==> config.mk <==
export PLATFORM = ihp-sg13g2
export DESIGN_NAME = fetch_pc_unit
export DESIGN_NICKNAME = d
export VERILOG_FILES = /design/src/rtl/fetch_pc_unit.sv
export SDC_FILE = /design/constraint.sdc
export NUM_CORES = 1
export LEC_CHECK = 0
export BUFFER_PORTS_ARGS = -buffer_cell sg13g2_buf_2
export CORE_MARGIN = 22
export CORE_UTILIZATION = 40
export CTS_CLUSTER_SIZE = 5
export DETAILED_ROUTE_END_ITERATION = 16
export HOLD_SLACK_MARGIN = 0.1
export SETUP_SLACK_MARGIN = 0.4
export SYNTH_ARGS = -nofsm -noshare
export SYNTH_HDL_FRONTEND = slang
export SYNTH_SLANG_ARGS = --single-unit
==> constraint.sdc <==
create_clock -name clk -period 7.03 [get_ports clk]
set_input_delay 1.406 -clock clk [delete_from_list [all_inputs] [get_ports clk]]
set_output_delay 1.406 -clock clk [all_outputs]
set_load 0.005 [all_outputs]
==> src/rtl/fetch_pc_unit.sv <==
// Fetch front end: holds the F-stage PC and the F/D pipeline register, and resolves the
// next fetch address from the D-stage control decision (jr, j, taken branch, or sequential).
module fetch_pc_unit #(
    parameter logic [31:0] PC_RESET = 32'h0000_3000,
    parameter logic [31:0] PC_MIN   = 32'h0000_3000,
    parameter logic [31:0] PC_MAX   = 32'h0000_6FFC
) (
    input  logic        clk,
    input  logic        reset,
    input  logic        stall,
    input  logic [31:0] instr_f,
    input  logic        br_d,
    input  logic        br_likely_d,
    input  logic        cmp_out,
    input  logic        j_d,
    input  logic        jr_d,
    input  logic [31:0] rs_d,
    output logic [31:0] pc_f,
    output logic [31:0] npc,
    output logic [31:0] instr_d,
    output logic [31:0] pc_d,
    output logic [31:0] link_d,
    output logic        adel_f
);

    logic [31:0] br_off;
    logic [31:0] br_target;
    logic [31:0] j_target;
    logic [31:0] seq_pc;
    logic        br_taken;
    logic        nullify;

    // Offset is sign-extended to 32 bits first, then scaled to a byte offset.
    assign br_off    = {{14{instr_d[15]}}, instr_d[15:0], 2'b00};
    assign br_target = pc_d + 32'd4 + br_off;
    assign j_target  = {pc_d[31:28], instr_d[25:0], 2'b00};
    assign seq_pc    = pc_f + 32'd4;
    assign br_taken  = br_d & cmp_out;
    assign nullify   = br_d & br_likely_d & ~cmp_out;

    always_comb begin
        npc = seq_pc;
        if (jr_d)
            npc = rs_d;
        else if (j_d)
            npc = j_target;
        else if (br_taken)
            npc = br_target;
    end

    assign link_d = pc_d + 32'd8;

    // Fetch is never blocked by a bad address; the flag travels with the instruction.
    assign adel_f = (pc_f[1:0] != 2'b00) | (pc_f < PC_MIN) | (pc_f > PC_MAX);

    always_ff @(posedge clk or posedge reset) begin
        if (reset) begin
            pc_f    <= PC_RESET;
            instr_d <= 32'h0;
            pc_d    <= PC_RESET;
        end else if (!stall) begin
            pc_f    <= npc;
            pc_d    <= pc_f;
            // A not-taken likely branch squashes its delay slot into a nop.
            instr_d <= nullify ? 32'h0 : instr_f;
        end
    end

endmodule

==> summary.txt, run 1 <==
Setup path
  • Worst Path Required: 5.62 ns
  • CP max stage delay: 0.46 ns
  • Flop-to-flop setup slack: 4.08 ns
  • Worst setup EP type: output port
  • Worst r2r path cells: 13
  • Crit Path Max Fanout: 6
  • Buf+Inv Stages, Crit Path: 2
  • Crit-path slowest cell: a221oi_1
  • Worst flop-to-flop path startpoint: pc_d[5]$_DFFE_PP0N_
  • RR Endpoint: pc_f[27]$_DFFE_PP0N_
  • Top delay family on crit path: compound AO/OA/AOI/OAI gates
  • Worst Path Arrival: 3.14 ns
  • Worst setup SP type: flop
  • Crit Path Class: reg -> out
  • Worst-path cell chain: buf_1 -> a22oi_1 -> and2_1 -> a221oi_1 -> o21ai_1 -> nand3_1 -> nand3_1 -> a221oi_1 -> a21oi_1 -> mux2_1 -> nor4_1 -> nand3b_1 -> o21ai_1 -> buf_2

Final layout
  • Antenna diodes: 0
  • Layout Cells excl Fill: 1244
  • Area delta synth->final: 19.9%
  • Fill count: 2050
  • Layout cell share with drive strength beyond 1: 20.3%
  • Most frequent cells in the layout: 232 x buf_2, 96 x dfrbpq_1, 96 x buf_1
  • Commonest non-fill, non-tap cell in the layout: buf_2
  • Area of the multi-input gates: 7570 µm²
  • Final Cell Area: 16300 µm²
  • Reg area: 4700 µm²
  • Nets: 1318

Routing
  • ANT nets after route: 0
  • Initial DRC count: 405
  • Via Count: 7864
  • Remaining DRCs: 0
  • 1st-pass router iterations: 5
  • Drt wl/cell: 30.9 µm
  • Wirelength, routed: 38.5 mm
  • Via density: 6.32

Floorplanning
  • Total Die Area: 52100 µm²
  • FP Rows: 48
  • Die height: 228 µm
  • Top Ports: 233
  • Starting Density: 40.7%
  • Floorplan Core Area: 33400 µm²
  • Die W: 228 µm
  • Tap cells: 0

CTS
  • CTS sink cnt: 96
  • Post CTS Setup Buffer Count: 0
  • # resized after CTS: 0
  • CTS H-tree lvls: 4
  • Clk buf depth: 2
  • CTS buffer count: 17
  • Clock Latency Late Sink: 0.30 ns
  • Hold buffers post-CTS: 0
  • CTS tree: built
  • Clk root buf: buf_8
  • Clock Pin Slew Worst Setup and Hold Paths: 0.03 ns

Hold path
  • Hold Path Sink: instr_d[29]$_DFFE_PP0N_
  • WHS Path Cells: 2
  • Hold crit path type: reg -> reg
  • HP Start: instr_d[29]$_DFFE_PP0N_

Global routing
  • Gr usage total: 9.78%
  • Antenna violations before repair: 0
  • Grt total ovfl: 0
  • First-pass GRT wire length: 57.3 mm
  • Vias in the first global route: 7989
  • Largest net degree at the start of global routing: 17

Placement
  • Port bufs: 232
  • Area after DPL: 15500 µm²
  • Post-DP HPWL: 31.8 mm
  • Cells after DPL: 1227
  • Gpl congestion: 0.579

Synth
  • Mapped Avg Cell Area: 13.6 µm²
  • Cell Area, Synth: 13600 µm²
  • Sequential element share of the synthesized area: 34.7%
  • Post-synthesis cell count: 998
  • Synth warn: 1
  • Synth cell types: 31
  • Syn_nets: 1070
  • Flops & latches, synth: 96

STA
  • Max-fanout violation count: 1
  • Final critical-path required period: 4.54 ns
  • Fin crit share: 64.6%
  • Clock Skew: 0.00594 ns
  • Final TNS setup: 0 ns
  • RSZ-0062 raised after global routing: no
  • Final Slew Violations: 0
  • FMAX: 220 MHz
  • Worst-Margin Slew: 0.544 ns
  • Hold Vio Cnt, Final: 0
  • Slew HR: 78.3%
  • Final setup vio count: 0

Flow run
  • Max-cap violations: 0

Power and ir drop
  • Maximum VDD drop: 3.70 mV
  • Leak: 1150 nW
  • PwrDens: 119 nW/µm²
  • Design Power: 1.94 mW

Run status
  • Status: finished with violations
  • Failing checks: fanout limit
[power by group]
| group | internal (mW) | switching, mW | total (mW) |
|---|---|---|---|
| registers | 0.826 | 0.0776 | 0.904 |
| logic | 0.240 | 0.282 | 0.522 |
| clock network | 0.341 | 0.175 | 0.517 |
[worst max-delay path by stage]
stage / slack [ns] / startpoint / cells after the start / endpoint
2_1_floorplan: 3.42 / cmp_out / 7 / npc[13]
3_3_place_gp: 2.75 / cmp_out / 12 / npc[5]
3_5_place_dp: 2.72 / cmp_out / 12 / npc[5]
4_1_cts: 2.48 / pc_d[5]$_DFFE_PP0N_ / 14 / npc[17]
5_1_grt: 2.21 / pc_d[5]$_DFFE_PP0N_ / 14 / npc[23]
6_report: 2.49 / pc_d[5]$_DFFE_PP0N_ / 14 / npc[23]
[through the flow]
step	hold slack [ns]	setup WS, ns	utilization, %
floorplan	0.289	3.42	-
global placement	0.306	2.75	46.5
detailed placement	0.314	2.72	46.5
CTS	0.322	2.48	48.8
global route	0.349	2.21	48.8
finish	0.322	2.49	48.8
[cells in the mapped netlist]
cell      count  area, µm²
a21o_1       14        178
a21oi_1      59        535
a221oi_1     14        203
a22oi_1      62        673
and2_1       20        181
and3_1        8        102
and4_1        4       58.1
buf_1        84        610
buf_2         8       72.6
buf_8         7        165
dfrbpq_1     96       4700
inv_1        80        435
inv_2         1       7.26
mux2_1       51        925
nand2_1      93        675
nand2b_1     29        263
nand3_1      39        354
nand3b_1      5       63.5
nand4_1      16        174
nor2_1       80        581
nor2_2        1       10.9
nor2b_1      10       90.7
nor3_1       18        163
nor4_1       13        142
nor4_2        2       43.5
o21ai_1      81        735
or2_1        12        109
or3_1         5       63.5
or4_1         3       43.5
xnor2_1      55        798
xor2_1       28        406
[logic make-up after synthesis]
group	Yosys count	share of synthesized area, %
AOI/OAI and AO/OA	230	17.1
muxes	51	6.82
buffers and inverters	180	9.51
and+or+nand+nor	358	23.0
DFF	96	34.7
xor gates and xnor gates	83	8.88
[registers in the layout, summed over array words and instances (netlist names)]
name,count
instr_d,32
pc_d,32
pc_f,32
[worst reg2reg max path, stage by stage (launching register included)]
cell	delay, ns
dfrbpq_1	0.21
buf_1	0.17
a22oi_1	0.10
and2_1	0.10
a221oi_1	0.46
o21ai_1	0.23
nand3_1	0.14
nand3_1	0.19
a221oi_1	0.40
a221oi_1	0.24
o21ai_1	0.15
nand3b_1	0.17
o21ai_1	0.16
mux2_1	0.12
[cell type report]
class	instances	area share, %
clock buffers	17	4.61
inverters	81	2.72
multi-input cells	722	46.5
flip-flops and latches	96	28.9
repair buffers	328	17.2
[routing by layer]
layer	GRT usage, %	part of all wire [%]	up-vias	wire (µm)
Metal1	-	-	3951	-
Metal3	16.8	48	236	18500
Metal2	22.8	48	3677	18400
Metal5	0	0	-	0
Metal4	0.0852	3.9	0	1510
No activity file was read; power rests on OpenSTA's default activity.
==> run 2: changes to the inputs <==
==> constraint.sdc (replaced) <==
create_clock -name clk -period 4.65 [get_ports clk]
set_input_delay 0.93 -clock clk [delete_from_list [all_inputs] [get_ports clk]]
set_output_delay 0.93 -clock clk [all_outputs]
set_load 0.005 [all_outputs]
==> summary.txt, run 2 (synthesis results as in run 1) <==
Run status
  • Status: finished with violations
  • Failing checks: fanout limit

Final layout
  • Fill count: 2071
  • Most frequent cells in the layout: 233 x buf_2, 103 x buf_1, 96 x dfrbpq_1
  • Nets: 1327
  • Area delta synth->final: 20.5%
  • Reg area: 4700 µm²
  • Biggest regs: instr_d (32), pc_d (32), pc_f (32)
  • Layout cell share with drive strength beyond 1: 20.4%
  • Area of the multi-input gates: 7570 µm²
  • Final Cell Area: 16300 µm²
  • Antenna diodes: 0
  • Commonest non-fill, non-tap cell in the layout: buf_2

Floorplanning
  • Top Ports: 233
  • Floorplan Core Area: 33400 µm²
  • Tap cells: 0
  • Starting Density: 40.7%
  • FP Rows: 48
  • Total Die Area: 52100 µm²
  • Die W: 228 µm
  • Die height: 228 µm

Setup path
  • Worst Path Required: 3.72 ns
  • Worst setup SP type: flop
  • Worst-path cell chain: buf_1 -> and4_1 -> and3_1 -> and4_1 -> and2_1 -> and3_1 -> and2_1 -> nand2_1 -> nor2_1 -> nand3_1 -> nor2_1 -> nand4_1 -> xnor2_1 -> buf_2
  • Worst flop-to-flop path startpoint: pc_f[2]$_DFFE_PP0N_
  • Crit Path Max Fanout: 7
  • CP max stage delay: 0.29 ns
  • Crit-path slowest cell: nor2_1
  • RR Endpoint: pc_f[31]$_DFFE_PP0N_
  • Flop-to-flop setup slack: 1.92 ns
  • Worst setup EP type: output port
  • Worst r2r path cells: 13
  • Top delay family on crit path: simple AND/OR/NAND/NOR gates
  • Worst Path Arrival: 2.95 ns
  • Crit Path Class: reg -> out
  • Buf+Inv Stages, Crit Path: 2

STA
  • Final setup vio count: 0
  • Final critical-path required period: 3.88 ns
  • Hold Slack: 0.309 ns
  • Slew HR: 83.0%
  • Fin crit share: 83.4%
  • Worst-Margin Slew: 0.425 ns
  • RSZ-0062 raised after global routing: no
  • Final TNS setup: 0 ns
  • Post-route setup slack: 0.774 ns
  • Clock Skew: 0.0155 ns
  • Hold Vio Cnt, Final: 0
  • FMAX: 258 MHz
  • Final Slew Violations: 0
  • Max-fanout violation count: 1

Power and ir drop
  • Net switching power: 0.809 mW
  • Maximum VDD drop: 3.29 mV
  • Sequential share of power: 46.4%
  • Clock power frac: 26.5%
  • PwrDens: 180 nW/µm²
  • Design Power: 2.94 mW
  • Sw frac: 27.5%
  • Cell Int Power: 2.13 mW
  • Comb pwr share: 27.0%
  • Leak: 1140 nW

Placement
  • Post-DP HPWL: 32.2 mm
  • Area after DPL: 15500 µm²
  • Port bufs: 232
  • Place WS: 0.992 ns
  • Gpl congestion: 0.581

Hold path
  • WHS Path Cells: 2
  • Hold crit path type: reg -> reg
  • HP Start: pc_d[5]$_DFFE_PP0N_
  • Hold Path Sink: pc_d[5]$_DFFE_PP0N_

Routing
  • Via density: 6.18
  • Wirelength, routed: 39.0 mm
  • 1st-pass router iterations: 4
  • ANT nets after route: 0
  • Drt wl/cell: 31.1 µm
  • Initial DRC count: 402
  • Remaining DRCs: 0
  • Via Count: 7746

CTS
  • CTS tree: built
  • CTS sink cnt: 96
  • Clk buf depth: 2
  • CTS H-tree lvls: 4
  • Clock Pin Slew Worst Setup and Hold Paths: 0.03 ns
  • Clk root buf: buf_8
  • CTS buffer count: 17
  • Clock Latency Late Sink: 0.31 ns

Global routing
  • Antenna violations before repair: 0
  • Largest net degree at the start of global routing: 17
  • Gr usage total: 9.85%
  • First-pass GRT wire length: 57.8 mm
  • Vias in the first global route: 8023
  • Grt total ovfl: 0

Flow run
  • Max-cap violations: 0
## run 2: cell count changes in the layout (fill, tap and decap cells not counted)
cell	delta
buf_4	+1
buf_1	+7
buf_2	+1
## run 2: timing repair
action | 4_1_cts | 5_1_grt
endpoints found under the setup margin | 0 | 3
hold buffers | 0 | 0
endpoints found under the hold margin | 0 | 0
gates resized for setup | 0 | 0
setup buffers | 0 | 6
## run 2: routing by layer
| layer | GRT usage (%) | up-vias | wire, µm | part of all wire, % |
|---|---|---|---|---|
| Metal2 | 23.0 | 3658 | 19400 | 50 |
| Metal3 | 16.9 | 120 | 18700 | 48 |
| Metal4 | 0.162 | 0 | 879 | 2.3 |
| Metal5 | 0 | - | 0 | 0 |
| Metal1 | - | 3968 | - | - |
## run 2: final cells by class
| type | instances | area share, % |
|---|---|---|
| clock buffer | 17 | 4.58 |
| timing repair buffer | 337 | 17.6 |
| inverter | 81 | 2.71 |
| multi-input combinational | 722 | 46.3 |
| sequential | 96 | 28.8 |
## run 2: worst max path at each step
stage                              from         end  slack (ns)  cells past startpoint
global route        pc_d[5]$_DFFE_PP0N_  link_d[30]        0.49                     14
CTS                 pc_f[2]$_DFFE_PP0N_     npc[31]        0.65                     12
global placement    pc_f[2]$_DFFE_PP0N_     npc[31]        1.02                     12
finish              pc_d[5]$_DFFE_PP0N_  link_d[30]        0.77                     14
floorplan           pc_d[5]$_DFFE_PP0N_  link_d[30]        1.66                     15
detailed placement  pc_f[2]$_DFFE_PP0N_     npc[31]        0.99                     12
## run 2: worst min-delay path, stage by stage, from the launching register on
cell and delay, ns:
dfrbpq_1 0.18, nand2_1 0.04, o21ai_1 0.05
## run 2: power groups by stage
stage	sequential (mW)	combinational (mW)	clock [mW]
floorplan	1.31	0.530	0
global placement	1.37	0.784	0
detailed placement	1.37	0.786	0
CTS	1.37	0.793	0.790
global route	1.38	0.877	0.820
finish	1.37	0.795	0.781
## run 2: through the flow
stage / utilization [%] / instances
floorplan: - / 998
global placement: 46.6 / 1230
detailed placement: 46.6 / 1230
CTS: 48.8 / 1247
global route: 49.0 / 1253
finish: 49.0 / 1253
==> run 3: changes to the inputs <==
--- a/config.mk
+++ b/config.mk
@@ -5,6 +5,7 @@
 export SDC_FILE = /design/constraint.sdc
 export NUM_CORES = 1
 export LEC_CHECK = 0
+export ABC_AREA = 1
 export BUFFER_PORTS_ARGS = -buffer_cell sg13g2_buf_2
 export CORE_MARGIN = 22
 export CORE_UTILIZATION = 40
==> constraint.sdc (replaced) <==
create_clock -name clk -period 4 [get_ports clk]
set_input_delay 0.8 -clock clk [delete_from_list [all_inputs] [get_ports clk]]
set_output_delay 0.8 -clock clk [all_outputs]
set_load 0.005 [all_outputs]
==> summary.txt, run 3 <==
Run status
  • Status: finished with violations
  • Failing checks: fanout limit, setup timing

STA
  • Hold Vio Cnt, Final: 0
  • Fin crit share: 100%
  • Post-route setup slack: -0.0106 ns
  • Final critical-path required period: 4.01 ns
  • Hold Slack: 0.287 ns
  • Slew HR: 81.8%
  • Final Slew Violations: 0
  • FMAX: 249 MHz
  • Final TNS setup: -0.0199 ns
  • Worst-Margin Slew: 0.455 ns
  • RSZ-0062 raised after global routing: yes
  • Final setup vio count: 2
  • Max-fanout violation count: 1
  • Clock Skew: 0.0219 ns

Floorplanning
  • Die W: 224 µm
  • Total Die Area: 50200 µm²
  • Top Ports: 233
  • Tap cells: 0
  • Floorplan Core Area: 31900 µm²
  • Starting Density: 40.6%
  • FP Rows: 47
  • Die height: 224 µm

Setup path
  • CP max stage delay: 0.19 ns
  • Worst Path Arrival: 3.21 ns
  • Worst setup EP type: output port
  • Worst r2r path cells: 38
  • Crit Path Max Fanout: 3
  • Crit Path Class: reg -> out
  • Worst setup SP type: flop
  • Worst Path Required: 3.20 ns
  • Flop-to-flop setup slack: 0.95 ns
  • Crit-path slowest cell: dfrbpq_2
  • Most frequent CP cell: buf_1

Routing
  • Wirelength, routed: 41.2 mm
  • 1st-pass router iterations: 5
  • Via Count: 8563
  • Initial DRC count: 532
  • Via density: 5.74
  • Remaining DRCs: 0
  • ANT nets after route: 0
  • Drt wl/cell: 27.6 µm

CTS
  • CTS buffer count: 17
  • CTS H-tree lvls: 4
  • CTS sink cnt: 96
  • Clk root buf: buf_8
  • Clock Latency Late Sink: 0.31 ns
  • CTS tree: built
  • Clk buf depth: 2
  • Hold buffers post-CTS: 0
  • Clock Pin Slew Worst Setup and Hold Paths: 0.03 ns

Flow run
  • Max-cap violations: 0

Final layout
  • Layout cell share with drive strength beyond 1: 28.0%
  • Final Cell Area: 17700 µm²
  • Antenna diodes: 0
  • Area delta synth->final: 36.5%
  • Nets: 1566
  • Biggest regs: instr_d (32), pc_d (32), pc_f (32)
  • Finished Core Util: 55.5%
  • Most frequent cells in the layout: 263 x buf_2, 258 x buf_1, 173 x o21ai_1
  • Commonest non-fill, non-tap cell in the layout: buf_2

Synth
  • Prevailing post-synth register cell: dfrbpq_1
  • Post-synth top area share: 36.3%
  • Synth area leaders: dfrbpq_1 36%, o21ai_1 12%, nand2_1 9.7%
  • Sequential element share of the synthesized area: 36.3%
  • Mapped Avg Cell Area: 12.8 µm²
  • Synth warn: 1
  • Syn_nets: 1081
  • Flops & latches, synth: 96
  • Synth area leader: dfrbpq_1
  • Post-synthesis cell count: 1009
  • Top cells by count, synth: 173 x nand2_1, 173 x o21ai_1, 121 x inv_1, 96 x dfrbpq_1, 76 x nand3_1
  • Synth cell types: 31
  • Cell Area, Synth: 13000 µm²

Placement
  • Area after DPL: 14800 µm²
  • Gpl congestion: 0.572
  • Post-DP HPWL: 30.1 mm
  • Port bufs: 232

Global routing
  • First-pass GRT wire length: 58.4 mm
  • Grt total ovfl: 0
  • Vias in the first global route: 8117
  • Largest net degree at the start of global routing: 17
  • Antenna violations before repair: 0
  • Gr usage total: 10.2%

Power and ir drop
  • Leak: 995 nW
  • Maximum VDD drop: 6.48 mV
  • PwrDens: 184 nW/µm²

Hold path
  • WHS Path Cells: 2
  • Hold crit path type: reg -> reg
==> run 3: changes by cell type after synthesis, sizes merged, moves of 25 or more <==
cell,delta
buf,-32
mux2,-47
nand2,+104
nand2b,-25
o21ai,+92
nand3,+37
a22oi,-57
inv,+52
==> run 3: cell type report <==
cell class                 instances  area (µm²)
multi-input combinational        712        6900
sequential                        96        4720
inverter                         133         766
clock buffer                      17         749
fill                            1869       14200
timing repair buffer             534        4560
==> run 3: kinds of logic after synthesis <==
kind of cell / share of synthesized area [%]
AOI/OAI and AO/OA: 18.1
xor gates and xnor gates: 8.18
buffers and inverters: 12.3
DFF: 36.3
muxes: 0.560
and+or+nand+nor: 24.5
==> run 3: stage by stage <==
stage / total power [mW] / worst slack (ns) / instances
after global routing: 3.40 / -0.183 / 1492
after CTS: 3.19 / 0.254 / 1447
after global placement: 2.22 / 0.0711 / 1255
after floorplan: 1.96 / 0.615 / 1009
after detailed placement: 2.23 / 0.0260 / 1255
final: 3.26 / -0.0106 / 1492
==> run 3: repair_timing <==
action                     CTS  global route
resized for setup           27           100
setup buffers              175            45
setup endpoints to repair   18            23
pin swaps                   19            44
==> run 3: worst paths after layout <==
kind / from / to
worst max-delay path: pc_d[3]$_DFFE_PP0N_ / npc[3]
worst min-delay path: instr_d[28]$_DFFE_PP0N_ / instr_d[28]$_DFFE_PP0N_
worst max register to register: pc_f[3]$_DFFE_PP0N_ / pc_f[17]$_DFFE_PP0N_
worst min register to register: instr_d[28]$_DFFE_PP0N_ / instr_d[28]$_DFFE_PP0N_
max in group asynchronous: reset / pc_f[23]$_DFFE_PP0N_
min in group asynchronous: reset / instr_d[26]$_DFFE_PP0N_
==> run 3: report_power, final <==
part           internal, mW  total (mW)  switching [mW]
Sequential             1.43        1.52          0.0950
Combinational         0.368       0.828           0.460
Clock                 0.600       0.904           0.303
==> run 3: worst max-delay path: cells and delay by family (launching register included) <==
kind | cells | cell delay (ns)
buffers and inverters | 31 | 2.23
AOI/OAI and AO/OA | 4 | 0.33
DFF | 1 | 0.19
xor gates and xnor gates | 1 | 0.11
and+or+nand+nor | 1 | 0.06
==> run 3: layer usage <==
| metal | GRT usage, % | up-vias | wire (µm) |
|---|---|---|---|
| Metal3 | 16.6 | 349 | 18300 |
| Metal1 | - | 4302 | - |
| Metal2 | 24.6 | 3906 | 20100 |
| Metal4 | 0.715 | 6 | 2730 |
| Metal5 | 0 | - | 42 |
